`src/rtl/rvc_asap_5pl_d_mem_arb_if.sv`:
```
// Bus bundle for the data-memory arbiter: two requester ports, the single memory port
// and the performance counters.
//   slave  : arbiter side (takes requests and mem_q_i, drives grants, responses, mem_*)
//   master : environment side (requesters, memory model, counter observer)
interface rvc_asap_5pl_d_mem_arb_if #(
  parameter int unsigned CNT_W = 16
);
  // Port 0: core load/store stage
  logic             p0_valid_i;
  logic             p0_ready_o;
  logic [31:0]      p0_addr_i;
  logic [31:0]      p0_wdata_i;
  logic [3:0]       p0_byteen_i;
  logic             p0_wren_i;
  logic             p0_rsp_valid_o;
  logic [31:0]      p0_rdata_o;
  // Port 1: external requester (debug / DMA)
  logic             p1_valid_i;
  logic             p1_ready_o;
  logic [31:0]      p1_addr_i;
  logic [31:0]      p1_wdata_i;
  logic [3:0]       p1_byteen_i;
  logic             p1_wren_i;
  logic             p1_rsp_valid_o;
  logic [31:0]      p1_rdata_o;
  // Memory port
  logic [31:0]      mem_data_o;
  logic [31:0]      mem_addr_o;
  logic [3:0]       mem_byteen_o;
  logic             mem_wren_o;
  logic             mem_rden_o;
  logic [31:0]      mem_q_i;
  // Performance counters
  logic [CNT_W-1:0] p0_grant_cnt_o;
  logic [CNT_W-1:0] p1_grant_cnt_o;
  logic [CNT_W-1:0] conflict_cnt_o;

  modport slave (
    input  p0_valid_i, p0_addr_i, p0_wdata_i, p0_byteen_i, p0_wren_i,
    input  p1_valid_i, p1_addr_i, p1_wdata_i, p1_byteen_i, p1_wren_i,
    input  mem_q_i,
    output p0_ready_o, p0_rsp_valid_o, p0_rdata_o,
    output p1_ready_o, p1_rsp_valid_o, p1_rdata_o,
    output mem_data_o, mem_addr_o, mem_byteen_o, mem_wren_o, mem_rden_o,
    output p0_grant_cnt_o, p1_grant_cnt_o, conflict_cnt_o
  );

  modport master (
    output p0_valid_i, p0_addr_i, p0_wdata_i, p0_byteen_i, p0_wren_i,
    output p1_valid_i, p1_addr_i, p1_wdata_i, p1_byteen_i, p1_wren_i,
    output mem_q_i,
    input  p0_ready_o, p0_rsp_valid_o, p0_rdata_o,
    input  p1_ready_o, p1_rsp_valid_o, p1_rdata_o,
    input  mem_data_o, mem_addr_o, mem_byteen_o, mem_wren_o, mem_rden_o,
    input  p0_grant_cnt_o, p1_grant_cnt_o, conflict_cnt_o
  );
endinterface

```
`src/rtl/rvc_asap_5pl_d_mem_arb.sv`:
```
// Two-requester arbiter/sequencer for the single data-memory port of the 5-stage core.
// Port 0 (load/store stage) has default priority; port 1 wins when port 0 is idle or
// after STARVE_LIMIT consecutive denied cycles. Grants are combinational, reads return
// one cycle later and are routed back to the issuing port.
// Ports:
//   clock : rising-edge clock
//   rst_n : asynchronous active-low reset
//   bus   : requester ports, memory port and performance counters (slave modport)
module rvc_asap_5pl_d_mem_arb #(
  parameter int unsigned STARVE_LIMIT = 8,
  parameter int unsigned CNT_W        = 16
) (
  input logic                     clock,
  input logic                     rst_n,
  rvc_asap_5pl_d_mem_arb_if.slave bus
);

  localparam logic [7:0] Limit = 8'(STARVE_LIMIT);

  logic [7:0]       starve_q, starve_d;
  logic             rd_pend_q, rd_pend_d;
  logic             rd_src_q, rd_src_d;
  logic [CNT_W-1:0] p0_cnt_q, p0_cnt_d;
  logic [CNT_W-1:0] p1_cnt_q, p1_cnt_d;
  logic [CNT_W-1:0] conflict_q, conflict_d;

  logic p1_wins, gnt0, gnt1, rd_grant, both_valid;

  // Grants are masked by rst_n so nothing reaches the memory while in reset.
  assign p1_wins    = bus.p1_valid_i && (!bus.p0_valid_i || (starve_q == Limit));
  assign gnt1       = rst_n && p1_wins;
  assign gnt0       = rst_n && bus.p0_valid_i && !p1_wins;
  assign rd_grant   = (gnt0 && !bus.p0_wren_i) || (gnt1 && !bus.p1_wren_i);
  assign both_valid = bus.p0_valid_i && bus.p1_valid_i;

  assign bus.p0_ready_o = gnt0;
  assign bus.p1_ready_o = gnt1;

  // Memory port mux
  always_comb begin
    bus.mem_data_o   = '0;
    bus.mem_addr_o   = '0;
    bus.mem_byteen_o = '0;
    bus.mem_wren_o   = 1'b0;
    bus.mem_rden_o   = 1'b0;
    if (gnt0) begin
      bus.mem_data_o   = bus.p0_wdata_i;
      bus.mem_addr_o   = bus.p0_addr_i;
      bus.mem_byteen_o = bus.p0_byteen_i;
      bus.mem_wren_o   = bus.p0_wren_i;
      bus.mem_rden_o   = !bus.p0_wren_i;
    end else if (gnt1) begin
      bus.mem_data_o   = bus.p1_wdata_i;
      bus.mem_addr_o   = bus.p1_addr_i;
      bus.mem_byteen_o = bus.p1_byteen_i;
      bus.mem_wren_o   = bus.p1_wren_i;
      bus.mem_rden_o   = !bus.p1_wren_i;
    end
  end

  // Read responses: mem_q_i is steered to whichever port issued last cycle's read.
  always_comb begin
    bus.p0_rsp_valid_o = rst_n && rd_pend_q && !rd_src_q;
    bus.p1_rsp_valid_o = rst_n && rd_pend_q && rd_src_q;
    bus.p0_rdata_o     = bus.p0_rsp_valid_o ? bus.mem_q_i : 32'h0;
    bus.p1_rdata_o     = bus.p1_rsp_valid_o ? bus.mem_q_i : 32'h0;
  end

  // Next-state
  always_comb begin
    starve_d   = starve_q;
    rd_pend_d  = rd_grant;
    rd_src_d   = rd_grant ? gnt1 : rd_src_q;
    p0_cnt_d   = p0_cnt_q;
    p1_cnt_d   = p1_cnt_q;
    conflict_d = conflict_q;

    if (!bus.p1_valid_i || gnt1) begin
      starve_d = 8'd0;
    end else if (starve_q != Limit) begin
      starve_d = starve_q + 8'd1;
    end

    if (gnt0) p0_cnt_d = p0_cnt_q + CNT_W'(1);
    if (gnt1) p1_cnt_d = p1_cnt_q + CNT_W'(1);
    if (both_valid && (conflict_q != '1)) conflict_d = conflict_q + CNT_W'(1);
  end

  always_ff @(posedge clock or negedge rst_n) begin
    if (!rst_n) begin
      starve_q   <= 8'd0;
      rd_pend_q  <= 1'b0;
      rd_src_q   <= 1'b0;
      p0_cnt_q   <= '0;
      p1_cnt_q   <= '0;
      conflict_q <= '0;
    end else begin
      starve_q   <= starve_d;
      rd_pend_q  <= rd_pend_d;
      rd_src_q   <= rd_src_d;
      p0_cnt_q   <= p0_cnt_d;
      p1_cnt_q   <= p1_cnt_d;
      conflict_q <= conflict_d;
    end
  end

  assign bus.p0_grant_cnt_o = p0_cnt_q;
  assign bus.p1_grant_cnt_o = p1_cnt_q;
  assign bus.conflict_cnt_o = conflict_q;

endmodule

```
`src/flat_wrapper.sv`:
```
// flat-port wrapper written by rule: the top's interface ports become plain ports
module rvc_asap_5pl_d_mem_arb_flat 
#(
  parameter int unsigned STARVE_LIMIT = 8,
  parameter int unsigned CNT_W        = 16
)
  (clock, rst_n, bus_p0_valid_i, bus_p0_addr_i, bus_p0_wdata_i, bus_p0_byteen_i, bus_p0_wren_i, bus_p1_valid_i, bus_p1_addr_i, bus_p1_wdata_i, bus_p1_byteen_i, bus_p1_wren_i, bus_mem_q_i, bus_p0_ready_o, bus_p0_rsp_valid_o, bus_p0_rdata_o, bus_p1_ready_o, bus_p1_rsp_valid_o, bus_p1_rdata_o, bus_mem_data_o, bus_mem_addr_o, bus_mem_byteen_o, bus_mem_wren_o, bus_mem_rden_o, bus_p0_grant_cnt_o, bus_p1_grant_cnt_o, bus_conflict_cnt_o);
  rvc_asap_5pl_d_mem_arb_if #(.CNT_W(CNT_W)) bus_i ();
  input logic clock;
  input logic rst_n;
  input wire logic [$bits(bus_i.p0_valid_i)-1:0] bus_p0_valid_i;
  input wire logic [$bits(bus_i.p0_addr_i)-1:0] bus_p0_addr_i;
  input wire logic [$bits(bus_i.p0_wdata_i)-1:0] bus_p0_wdata_i;
  input wire logic [$bits(bus_i.p0_byteen_i)-1:0] bus_p0_byteen_i;
  input wire logic [$bits(bus_i.p0_wren_i)-1:0] bus_p0_wren_i;
  input wire logic [$bits(bus_i.p1_valid_i)-1:0] bus_p1_valid_i;
  input wire logic [$bits(bus_i.p1_addr_i)-1:0] bus_p1_addr_i;
  input wire logic [$bits(bus_i.p1_wdata_i)-1:0] bus_p1_wdata_i;
  input wire logic [$bits(bus_i.p1_byteen_i)-1:0] bus_p1_byteen_i;
  input wire logic [$bits(bus_i.p1_wren_i)-1:0] bus_p1_wren_i;
  input wire logic [$bits(bus_i.mem_q_i)-1:0] bus_mem_q_i;
  output wire logic [$bits(bus_i.p0_ready_o)-1:0] bus_p0_ready_o;
  output wire logic [$bits(bus_i.p0_rsp_valid_o)-1:0] bus_p0_rsp_valid_o;
  output wire logic [$bits(bus_i.p0_rdata_o)-1:0] bus_p0_rdata_o;
  output wire logic [$bits(bus_i.p1_ready_o)-1:0] bus_p1_ready_o;
  output wire logic [$bits(bus_i.p1_rsp_valid_o)-1:0] bus_p1_rsp_valid_o;
  output wire logic [$bits(bus_i.p1_rdata_o)-1:0] bus_p1_rdata_o;
  output wire logic [$bits(bus_i.mem_data_o)-1:0] bus_mem_data_o;
  output wire logic [$bits(bus_i.mem_addr_o)-1:0] bus_mem_addr_o;
  output wire logic [$bits(bus_i.mem_byteen_o)-1:0] bus_mem_byteen_o;
  output wire logic [$bits(bus_i.mem_wren_o)-1:0] bus_mem_wren_o;
  output wire logic [$bits(bus_i.mem_rden_o)-1:0] bus_mem_rden_o;
  output wire logic [$bits(bus_i.p0_grant_cnt_o)-1:0] bus_p0_grant_cnt_o;
  output wire logic [$bits(bus_i.p1_grant_cnt_o)-1:0] bus_p1_grant_cnt_o;
  output wire logic [$bits(bus_i.conflict_cnt_o)-1:0] bus_conflict_cnt_o;
  assign bus_i.p0_valid_i = bus_p0_valid_i;
  assign bus_i.p0_addr_i = bus_p0_addr_i;
  assign bus_i.p0_wdata_i = bus_p0_wdata_i;
  assign bus_i.p0_byteen_i = bus_p0_byteen_i;
  assign bus_i.p0_wren_i = bus_p0_wren_i;
  assign bus_i.p1_valid_i = bus_p1_valid_i;
  assign bus_i.p1_addr_i = bus_p1_addr_i;
  assign bus_i.p1_wdata_i = bus_p1_wdata_i;
  assign bus_i.p1_byteen_i = bus_p1_byteen_i;
  assign bus_i.p1_wren_i = bus_p1_wren_i;
  assign bus_i.mem_q_i = bus_mem_q_i;
  assign bus_p0_ready_o = bus_i.p0_ready_o;
  assign bus_p0_rsp_valid_o = bus_i.p0_rsp_valid_o;
  assign bus_p0_rdata_o = bus_i.p0_rdata_o;
  assign bus_p1_ready_o = bus_i.p1_ready_o;
  assign bus_p1_rsp_valid_o = bus_i.p1_rsp_valid_o;
  assign bus_p1_rdata_o = bus_i.p1_rdata_o;
  assign bus_mem_data_o = bus_i.mem_data_o;
  assign bus_mem_addr_o = bus_i.mem_addr_o;
  assign bus_mem_byteen_o = bus_i.mem_byteen_o;
  assign bus_mem_wren_o = bus_i.mem_wren_o;
  assign bus_mem_rden_o = bus_i.mem_rden_o;
  assign bus_p0_grant_cnt_o = bus_i.p0_grant_cnt_o;
  assign bus_p1_grant_cnt_o = bus_i.p1_grant_cnt_o;
  assign bus_conflict_cnt_o = bus_i.conflict_cnt_o;
  rvc_asap_5pl_d_mem_arb #(.STARVE_LIMIT(STARVE_LIMIT), .CNT_W(CNT_W)) u_core (.clock(clock), .rst_n(rst_n), .bus(bus_i));
endmodule
```
`config.mk`:
```
export PLATFORM = ihp-sg13g2
export DESIGN_NAME = rvc_asap_5pl_d_mem_arb_flat
export DESIGN_NICKNAME = d
export VERILOG_FILES = /design/src/rtl/rvc_asap_5pl_d_mem_arb_if.sv /design/src/rtl/rvc_asap_5pl_d_mem_arb.sv /design/src/flat_wrapper.sv
export SDC_FILE = /design/constraint.sdc
export NUM_CORES = 1
export LEC_CHECK = 0
export ABC_AREA = 1
export BUFFER_PORTS_ARGS = -buffer_cell sg13g2_buf_2
export CAP_MARGIN = 20
export CORE_UTILIZATION = 45
export CTS_BUF_LIST = sg13g2_buf_2
export DETAILED_ROUTE_END_ITERATION = 10
export GPL_TIMING_DRIVEN = 0
export PLACE_DENSITY = 0.86
export SLEW_MARGIN = 10
export SYNTH_ARGS = -nofsm -noshare
export SYNTH_HDL_FRONTEND = slang
export SYNTH_SLANG_ARGS = --single-unit
```
`constraint.sdc`:
```
create_clock -name clock -period 4.8 [get_ports clock]
set_clock_uncertainty 0.2 [all_clocks]
set_input_delay 0.72 -clock clock [delete_from_list [all_inputs] [get_ports clock]]
set_output_delay 0.72 -clock clock [all_outputs]
set_load 0.02 [all_outputs]
```
==> impl_metrics.ini, run 1 <==
[run_status]
status = finished with violations
violations = max-fanout violations

[worst_setup_path]
path_depth = 15
rrSetupSlack_ns = 2.56
endpoint = bus_mem_addr_o[24]
rr_endpoint = u_core.bus.conflict_cnt_o[0]$_DFFE_PN0P_
crit_start = rst_n
worst_setup_path_start_kind = primary input
reg2regPathDepth = 12
cpMaxStageDelayCell = buf_1
crit_family = buffers and inverters
crit_chain = buf_2, buf_1, buf_1, buf_1, nand3_1, buf_1, buf_1, inv_1, buf_1, buf_1, buf_1, buf_1, nand2_1, o21ai_1, buf_2
cp_data_arrival_time_ns = 2.79
crit_top_cell = buf_1
cp_slowest_stage_delay_ns = 0.22
r2r_start = u_core.bus.conflict_cnt_o[0]$_DFFE_PN0P_
path_buf_inv = 12
path_class = primary input to output port
cp_max_fo = 8
required_ns = 3.88
end_kind = output port

[clock_network]
clk_pin_slew_ns = 0.06
clock-root-buffer = buf_2
worstSkewPairLatency_ns = 0.32
cts_tree = done
cts_setup_buffers = 0
hold_buffers = 0
cts.repair.resized = 0
numCtsBuffers = 17
clockBufferDepth = 2
cts.sinks = 58
cts_max_level = 4

[layout]
fin_util_pct = 69.50
stdcell_count = 1041
antenna_cells = 0
layout_common_cells = buf_2 (376), inv_1 (142), nand2_1 (128), nor2_1 (86), o21ai_1 (80)
seqCellArea_sq_um = 2841
multi_input_area_sq_um = 3493
drive_gt1_share_pct = 36.98
fillCellCount = 881
area_delta_synth_final_pct = 50.74
layout_commonest_cell = buf_2
nNetsFinal = 1211

[global_routing]
grt_use_total_pct = 14.14
grt_max_degree = 17
grt_remaining_overflow = 0
grt_pass1_wl_mm = 40.01
antenna_found_initial = 0
grt_pass1_vias = 5053

[place]
gp_congestion = 0.6775
io_buffers = 359
placedCellCount = 1018
place_hpwl_mm = 25.46

[timing]
finalHoldViolations = 0
timing.final.crit_share_pct = 77.34
report.final.slew_viol_count = 0
worst_slew_pin_slew_ns = 0.2876
setup_tns_ns = 0
clock.fmax_ghz = 0.2694
min_period_ns = 3.712
setup_viol = 0
rsz0062_at_grt = no
maxSlewHeadroom_pct = 88.53
fin_hold_ws_ns = 0.08236
drv_fanout = 1

[floorplan]
die_w_um = 162.5
tap_cells = 0
die-area_sq_um = 26410
io_pins = 360
coreArea_sq_um = 15870
rows = 33
start_util_pct = 46.11
die_y_um = 162.5

[job]
max-cap-violations = 0

[synthesis]
syn_avg_cell_area_sq_um = 11.76
yosysSeqAreaShare_pct = 38.84
syn-cell-area_sq_um = 7316
synth-seq-cells = 58
synth_area_leaders = dfrbpq_1 (39%), nand2_1 (13%), inv_1 (10%), o21ai_1 (9.9%), nor2_1 (8.5%)
yosys_warnings = 1
syn_inst = 622
yosys.area.top_type = dfrbpq_1
synthDominantCellAreaShare_pct = 38.84
yosysUniqueCellTypes = 24
synth_fp_nets = 796

[detailed_routing]
metal2_length_mm = 13.54
drtIter0Drc = 417
metal3_wirelength_mm = 13.01
ant_nets = 0
wirelength_mm = 28.64
dr.pass1.iters = 4
via_per_inst = 5.294
route.detailed.drc = 0
avgRoutedWirePerCell_um = 27.51
dr_wl_metal4_mm = 2.085
num_vias = 5511

[power]
power_uw = 1335
vdd_drop_max_uv = 2143
p_per_area_nw_per_um2 = 121.1
cellLeakagePower_uw = 0.3613

[worst_hold_path]
hold_path_class = register to register
## area by class of cell
cell class	count	share of cell area (%)
multi-input cells	399	31.67
repair buffers	396	31.97
plain buffers	28	2.122
inverters	137	6.779
clock buffers	17	1.398
clock inverters	6	0.2962
flip-flops and latches	58	25.77
## Yosys cell counts, drive strengths merged
cell type / n
o21ai: 80
xor2: 11
and2: 2
nand3b: 1
nor2b: 5
nor2: 86
inv: 137
buf: 28
nand3: 21
nand4: 8
nand2: 130
nor3: 17
dfrbpq: 58
nor4: 1
nand2b: 1
and3: 2
xnor2: 28
a21oi: 6
## through the flow
step                      worst slack (ns)  instance area, sq um
after floorplan                      2.365                  7316
after global placement               1.281                 10570
after detailed placement             1.097                 10840
after CTS                            1.089                 11030
after global routing                0.8881                 11030
final                                1.088                 11030
## state kept, by name, indices dropped and copies added, names as in the netlist
name	cells
u_core.bus.conflict_cnt_o	16
u_core.bus.p0_grant_cnt_o	16
u_core.bus.p1_grant_cnt_o	16
u_core.rd_pend_q	1
u_core.rd_src_q	1
u_core.starve_q	8
## power by group
group / internal, uW / switching, uW
Clock: 72.2 / 113
Combinational: 154 / 198
Sequential: 746 / 50.7
## per-layer routing
metal   part of all wire [%]  up-vias  GRT usage, %
Metal4                   7.3        2        0.8500
Metal2                    47     2500         35.42
Metal5                 0.028        -             0
Metal1                     -     2751             -
Metal3                    45      258         21.87
## cell families (layout without fill, tap and decap cells)
| family | count (synthesis) | in the layout | share of synthesized area, % |
|---|---|---|---|
| XOR/XNOR | 39 | 39 | 7.738 |
| buffers and inverters | 165 | 584 | 13.42 |
| AO/OA/AOI/OAI | 86 | 86 | 10.66 |
| AND/OR/NAND/NOR | 274 | 274 | 29.34 |
| flip-flops | 58 | 58 | 38.84 |
## worst min path at each step
stage                                               from                             end  slack [ns]  depth (start not counted)
after CTS                 u_core.starve_q[0]$_DFFE_PN0P_  u_core.starve_q[0]$_DFFE_PN0P_        0.08                          1
final                     u_core.starve_q[0]$_DFFE_PN0P_  u_core.starve_q[0]$_DFFE_PN0P_        0.08                          1
after detailed placement  u_core.starve_q[0]$_DFFE_PN0P_  u_core.starve_q[0]$_DFFE_PN0P_        0.07                          1
after floorplan           u_core.starve_q[0]$_DFFE_PN0P_  u_core.starve_q[0]$_DFFE_PN0P_        0.05                          1
after global routing      u_core.starve_q[0]$_DFFE_PN0P_  u_core.starve_q[0]$_DFFE_PN0P_        0.09                          1
after global placement    u_core.starve_q[0]$_DFFE_PN0P_  u_core.starve_q[0]$_DFFE_PN0P_        0.07                          1
Note: power is estimated with default switching activity, not from simulation.
==> inputs of run 2 (changes only) <==
--- a/config.mk
+++ b/config.mk
@@ -8,11 +8,11 @@
 export ABC_AREA = 1
 export BUFFER_PORTS_ARGS = -buffer_cell sg13g2_buf_2
 export CAP_MARGIN = 20
-export CORE_UTILIZATION = 45
+export CORE_UTILIZATION = 43
 export CTS_BUF_LIST = sg13g2_buf_2
 export DETAILED_ROUTE_END_ITERATION = 10
 export GPL_TIMING_DRIVEN = 0
-export PLACE_DENSITY = 0.86
+export PLACE_DENSITY = 0.83
 export SLEW_MARGIN = 10
 export SYNTH_ARGS = -nofsm -noshare
 export SYNTH_HDL_FRONTEND = slang
==> constraint.sdc (replaced) <==
create_clock -name clock -period 3.6 [get_ports clock]
set_clock_uncertainty 0.2 [all_clocks]
set_input_delay 0.54 -clock clock [delete_from_list [all_inputs] [get_ports clock]]
set_output_delay 0.54 -clock clock [all_outputs]
set_load 0.02 [all_outputs]
==> impl_metrics.ini, run 2 (same netlist as run 1, synthesis figures left out) <==
[run_status]
status = finished with violations
violations = max-fanout violations

[global_routing]
use_metal3_pct = 20.91
grt_pass1_wl_mm = 40.02
antenna_found_initial = 0
grt_use_metal2_pct = 33.73
grt_pass1_vias = 5106
grt_remaining_overflow = 0
grt_use_total_pct = 13.69
grt_max_degree = 17
metal4_usage_pct = 1.197
busiest_layer = Metal2

[worst_setup_path]
cp_data_arrival_time_ns = 2.53
r2r_start = u_core.bus.conflict_cnt_o[0]$_DFFE_PN0P_
required_ns = 2.86
end_kind = output port
cpMaxStageDelayCell = buf_1
rrSetupSlack_ns = 1.37
path_buf_inv = 12
reg2regPathDepth = 13
crit_family = buffers and inverters
cp_max_fo = 8
rr_endpoint = u_core.bus.conflict_cnt_o[12]$_DFFE_PN0P_
cp_slowest_stage_delay_ns = 0.23
path_class = primary input to output port
worst_setup_path_start_kind = primary input
crit_chain = buf_2, buf_1, buf_1, buf_1, nand3_1, buf_1, buf_1, inv_1, buf_1, buf_1, buf_1, buf_1, nand2_1, o21ai_1, buf_2
crit_top_cell = buf_1

[floorplan]
start_util_pct = 43.76
io_pins = 360
die_w_um = 165.4
die_y_um = 165.4
tap_cells = 0
coreArea_sq_um = 16720
die-area_sq_um = 27370
rows = 34

[place]
gp_congestion = 0.5984
io_buffers = 359
placedCellCount = 1019
place_area_sq_um = 10850
place_hpwl_mm = 25.78

[detailed_routing]
dr_wl_metal4_mm = 1.800
metal2_length_mm = 14.01
dr.pass1.iters = 4
metal3_wirelength_mm = 12.95
drtIter0Drc = 317
via_per_inst = 5.296
num_vias = 5518
wirelength_mm = 29.00
route.detailed.drc = 0
avgRoutedWirePerCell_um = 27.83
ant_nets = 0

[timing]
setup_tns_ns = 0
rsz0062_at_grt = no
setup_viol = 0
timing.final.crit_share_pct = 90.89
finalHoldViolations = 0
clock.fmax_ghz = 0.3056
maxSlewHeadroom_pct = 89.95
min_period_ns = 3.272
drv_fanout = 1
report.final.slew_viol_count = 0
worst_slew_pin_slew_ns = 0.2519

[layout]
drive_gt1_share_pct = 36.95
fin_area_sq_um = 11040
antenna_cells = 0
stdcell_count = 1042
layout_common_cells = buf_2 (376), inv_1 (142), nand2_1 (128), nor2_1 (86), o21ai_1 (80)
nNetsFinal = 1212
layout_commonest_cell = buf_2
fin_util_pct = 66.01
area_delta_synth_final_pct = 50.84

[power]
vdd_drop_max_uv = 3249
p_per_area_nw_per_um2 = 161.6
cellLeakagePower_uw = 0.4160

[clock_network]
cts_tree = done
cts_setup_buffers = 0
cts_max_level = 4
clk_pin_slew_ns = 0.05
cts.repair.resized = 0
hold_buffers = 0
cts.sinks = 58
numCtsBuffers = 17
clockBufferDepth = 2
clock-root-buffer = buf_2
worstSkewPairLatency_ns = 0.32

[worst_hold_path]
min_from = u_core.starve_q[0]$_DFFE_PN0P_
hold_end = u_core.starve_q[0]$_DFFE_PN0P_
hold_path_class = register to register
hold_depth = 1

[job]
max-cap-violations = 0
==> run 2: changes by cell type in the layout (fill, tap and decap cells not counted), sizes merged <==
cell  change
buf       +1
==> run 2: final cells by class <==
class                      instances  area (sq um)
fill                             931          5683
timing repair buffer             397          3533
multi-input combinational        399          3493
sequential                        58          2841
inverter                         137         747.5
buffer                            28         234.1
clock buffer                      17         154.2
clock inverter                     6         32.66
==> run 2: worst max-delay path by stage <==
stage	start	end	slack [ns]	depth (start not counted)
floorplan	bus_p0_valid_i	bus_mem_addr_o[16]	1.53	8
global placement	rst_n	bus_mem_addr_o[25]	0.41	9
detailed placement	rst_n	bus_mem_addr_o[23]	0.32	15
CTS	rst_n	bus_mem_data_o[19]	0.31	15
global route	rst_n	bus_mem_data_o[14]	0.11	15
finish	rst_n	bus_mem_data_o[19]	0.33	15
==> run 2: per-stage QoR <==
step	hold slack, ns	power (uW)	setup WS (ns)
2_1_floorplan	0.05043	1297	1.525
3_3_place_gp	0.06694	1530	0.4102
3_5_place_dp	0.06408	1552	0.3244
4_1_cts	0.07935	1792	0.3115
5_1_grt	0.09355	1864	0.1066
6_report	0.07877	1783	0.3281
==> run 2: worst register-to-register path, stage by stage (launching register included) <==
cell	delay, ns
dfrbpq_1	0.25
nand2_2	0.10
nor3_2	0.17
nand4_1	0.25
nor3_2	0.20
nand4_1	0.21
nor2b_2	0.10
nand3_1	0.09
buf_4	0.10
nand2_2	0.05
buf_8	0.08
buf_1	0.16
nand2_1	0.09
nand2_1	0.04
==> run 2: routing by layer <==
layer | up-vias | part of all wire (%)
Metal5 | - | 0.82
Metal4 | 10 | 6.2
Metal3 | 204 | 45
Metal2 | 2554 | 48
Metal1 | 2750 | -
==> run 2: where the power goes <==
group          switching (uW)  internal [uW]
logic                     270            206
registers                66.5            995
clock network             149           96.3
total                     485           1300
==> inputs of run 3 (changes only) <==
==> constraint.sdc (replaced) <==
create_clock -name clock -period 3.6 [get_ports clock]
set_clock_uncertainty 0.2 [all_clocks]
set_input_delay 0.18 -clock clock [delete_from_list [all_inputs] [get_ports clock]]
set_output_delay 0.18 -clock clock [all_outputs]
set_load 0.02 [all_outputs]
==> impl_metrics.ini, run 3 (same netlist as run 1, synthesis figures left out) <==
[detailed_routing]
ant_nets = 0
metal2_length_mm = 14.15
via_per_inst = 5.338
num_vias = 5594
avgRoutedWirePerCell_um = 27.80
route.detailed.drc = 0
dr_wl_metal4_mm = 1.784
wirelength_mm = 29.14
metal3_wirelength_mm = 12.89
drtIter0Drc = 313
dr.pass1.iters = 4

[worst_setup_path]
path_class = register to output port
rr_endpoint = u_core.rd_src_q$_DFFE_PN0P_
cpMaxStageDelayCell = dlygate4sd3_1
r2r_start = u_core.starve_q[4]$_DFFE_PN0P_
cp_max_fo = 8
reg2regPathDepth = 12
path_depth = 15
rrSetupSlack_ns = 1.17
end_kind = output port
cp_data_arrival_time_ns = 2.75
cp_slowest_stage_delay_ns = 0.41
crit_chain = nor4_1, nand4_1, nand2_1, nand3_1, dlygate4sd3_1, buf_1, buf_1, inv_1, buf_1, buf_1, buf_1, buf_1, nand2_1, o21ai_1, buf_2
path_buf_inv = 9
worst_setup_path_start_kind = register
required_ns = 3.22
crit_top_cell = buf_1
crit_family = buffers and inverters

[timing]
maxSlewHeadroom_pct = 90.00
fin_hold_ws_ns = 0.07904
min_period_ns = 3.133
setup_viol = 0
timing.final.crit_share_pct = 87.02
worst_slew_pin_slew_ns = 0.2507
drv_fanout = 1
setup_tns_ns = 0
clock.fmax_ghz = 0.3192
report.final.slew_viol_count = 0
rsz0062_at_grt = no
finalHoldViolations = 0

[power]
vdd_drop_max_uv = 4122
cellLeakagePower_uw = 0.4125
p_per_area_nw_per_um2 = 160.7

[clock_network]
cts.sinks = 58
cts_setup_buffers = 0
worstSkewPairLatency_ns = 0.32
clk_pin_slew_ns = 0.05
cts_tree = done
cts.repair.resized = 0
clock-root-buffer = buf_2
cts_max_level = 4
hold_buffers = 6
clockBufferDepth = 2
numCtsBuffers = 17

[global_routing]
antenna_found_initial = 0
grt_pass1_vias = 5134
grt_use_metal2_pct = 33.97
grt_pass1_wl_mm = 40.26
grt_max_degree = 17
metal4_usage_pct = 1.197
grt_use_total_pct = 13.76
busiest_layer = Metal2
grt_remaining_overflow = 0
use_metal3_pct = 20.97

[floorplan]
die_w_um = 165.4
start_util_pct = 43.76
tap_cells = 0
coreArea_sq_um = 16720
die_y_um = 165.4
io_pins = 360
rows = 34
die-area_sq_um = 27370

[worst_hold_path]
hold_end = u_core.starve_q[0]$_DFFE_PN0P_
hold_depth = 1
min_from = u_core.starve_q[0]$_DFFE_PN0P_
hold_path_class = register to register

[layout]
layout_commonest_cell = buf_2
drive_gt1_share_pct = 36.74
area_delta_synth_final_pct = 52.18
antenna_cells = 0
nNetsFinal = 1218
layout_common_cells = buf_2 (376), inv_1 (142), nand2_1 (128), nor2_1 (86), o21ai_1 (80)

[place]
gp_congestion = 0.5984
place_hpwl_mm = 25.78
io_buffers = 359

[run_status]
violations = max-fanout violations
status = finished with violations

[job]
max-cap-violations = 0
-- run 3: cell count changes in the layout (fill, tap and decap cells not counted) --
cell / change
dlygate4sd3_1: +6
-- run 3: layout make-up --
type | instances | area, sq um
clock inverter | 6 | 32.66
sequential | 58 | 2841
fill | 924 | 5585
inverter | 137 | 747.5
clock buffer | 17 | 154.2
timing repair buffer | 403 | 3631
buffer | 28 | 234.1
multi-input combinational | 399 | 3493
-- run 3: stage by stage --
step / utilization (%) / cell area (sq um) / total power, uW / instances / setup slack [ns]
finish: 66.59 / 11130 / 1789 / 1048 / 0.4674
global route: 66.59 / 11130 / 1868 / 1048 / 0.2179
CTS: 66.59 / 11130 / 1796 / 1048 / 0.5262
detailed placement: 64.89 / 10850 / 1552 / 1019 / 1.044
global placement: 63.24 / 10570 / 1530 / 981 / 1.130
floorplan: - / 7316 / 1297 / 622 / 1.760
-- run 3: power breakdown --
group	total, uW	switching, uW	internal (uW)
Combinational	481	272	209
Clock	245	149	96.3
Sequential	1060	67.2	995
Total	1790	488	1300
-- run 3: layer usage --
metal	part of all wire [%]	vias to the layer above
Metal1	-	2763
Metal2	49	2592
Metal3	44	225
Metal4	6.1	14
Metal5	1.1	-
-- run 3: worst max-delay path by stage --
| stage | to | from |
|---|---|---|
| floorplan | u_core.bus.conflict_cnt_o[0]$_DFFE_PN0P_ | u_core.bus.conflict_cnt_o[0]$_DFFE_PN0P_ |
| global placement | bus_mem_addr_o[25] | rst_n |
| detailed placement | bus_mem_addr_o[23] | rst_n |
| CTS | bus_mem_data_o[19] | u_core.starve_q[4]$_DFFE_PN0P_ |
| global route | bus_mem_data_o[14] | u_core.starve_q[4]$_DFFE_PN0P_ |
| finish | bus_mem_data_o[19] | u_core.starve_q[4]$_DFFE_PN0P_ |
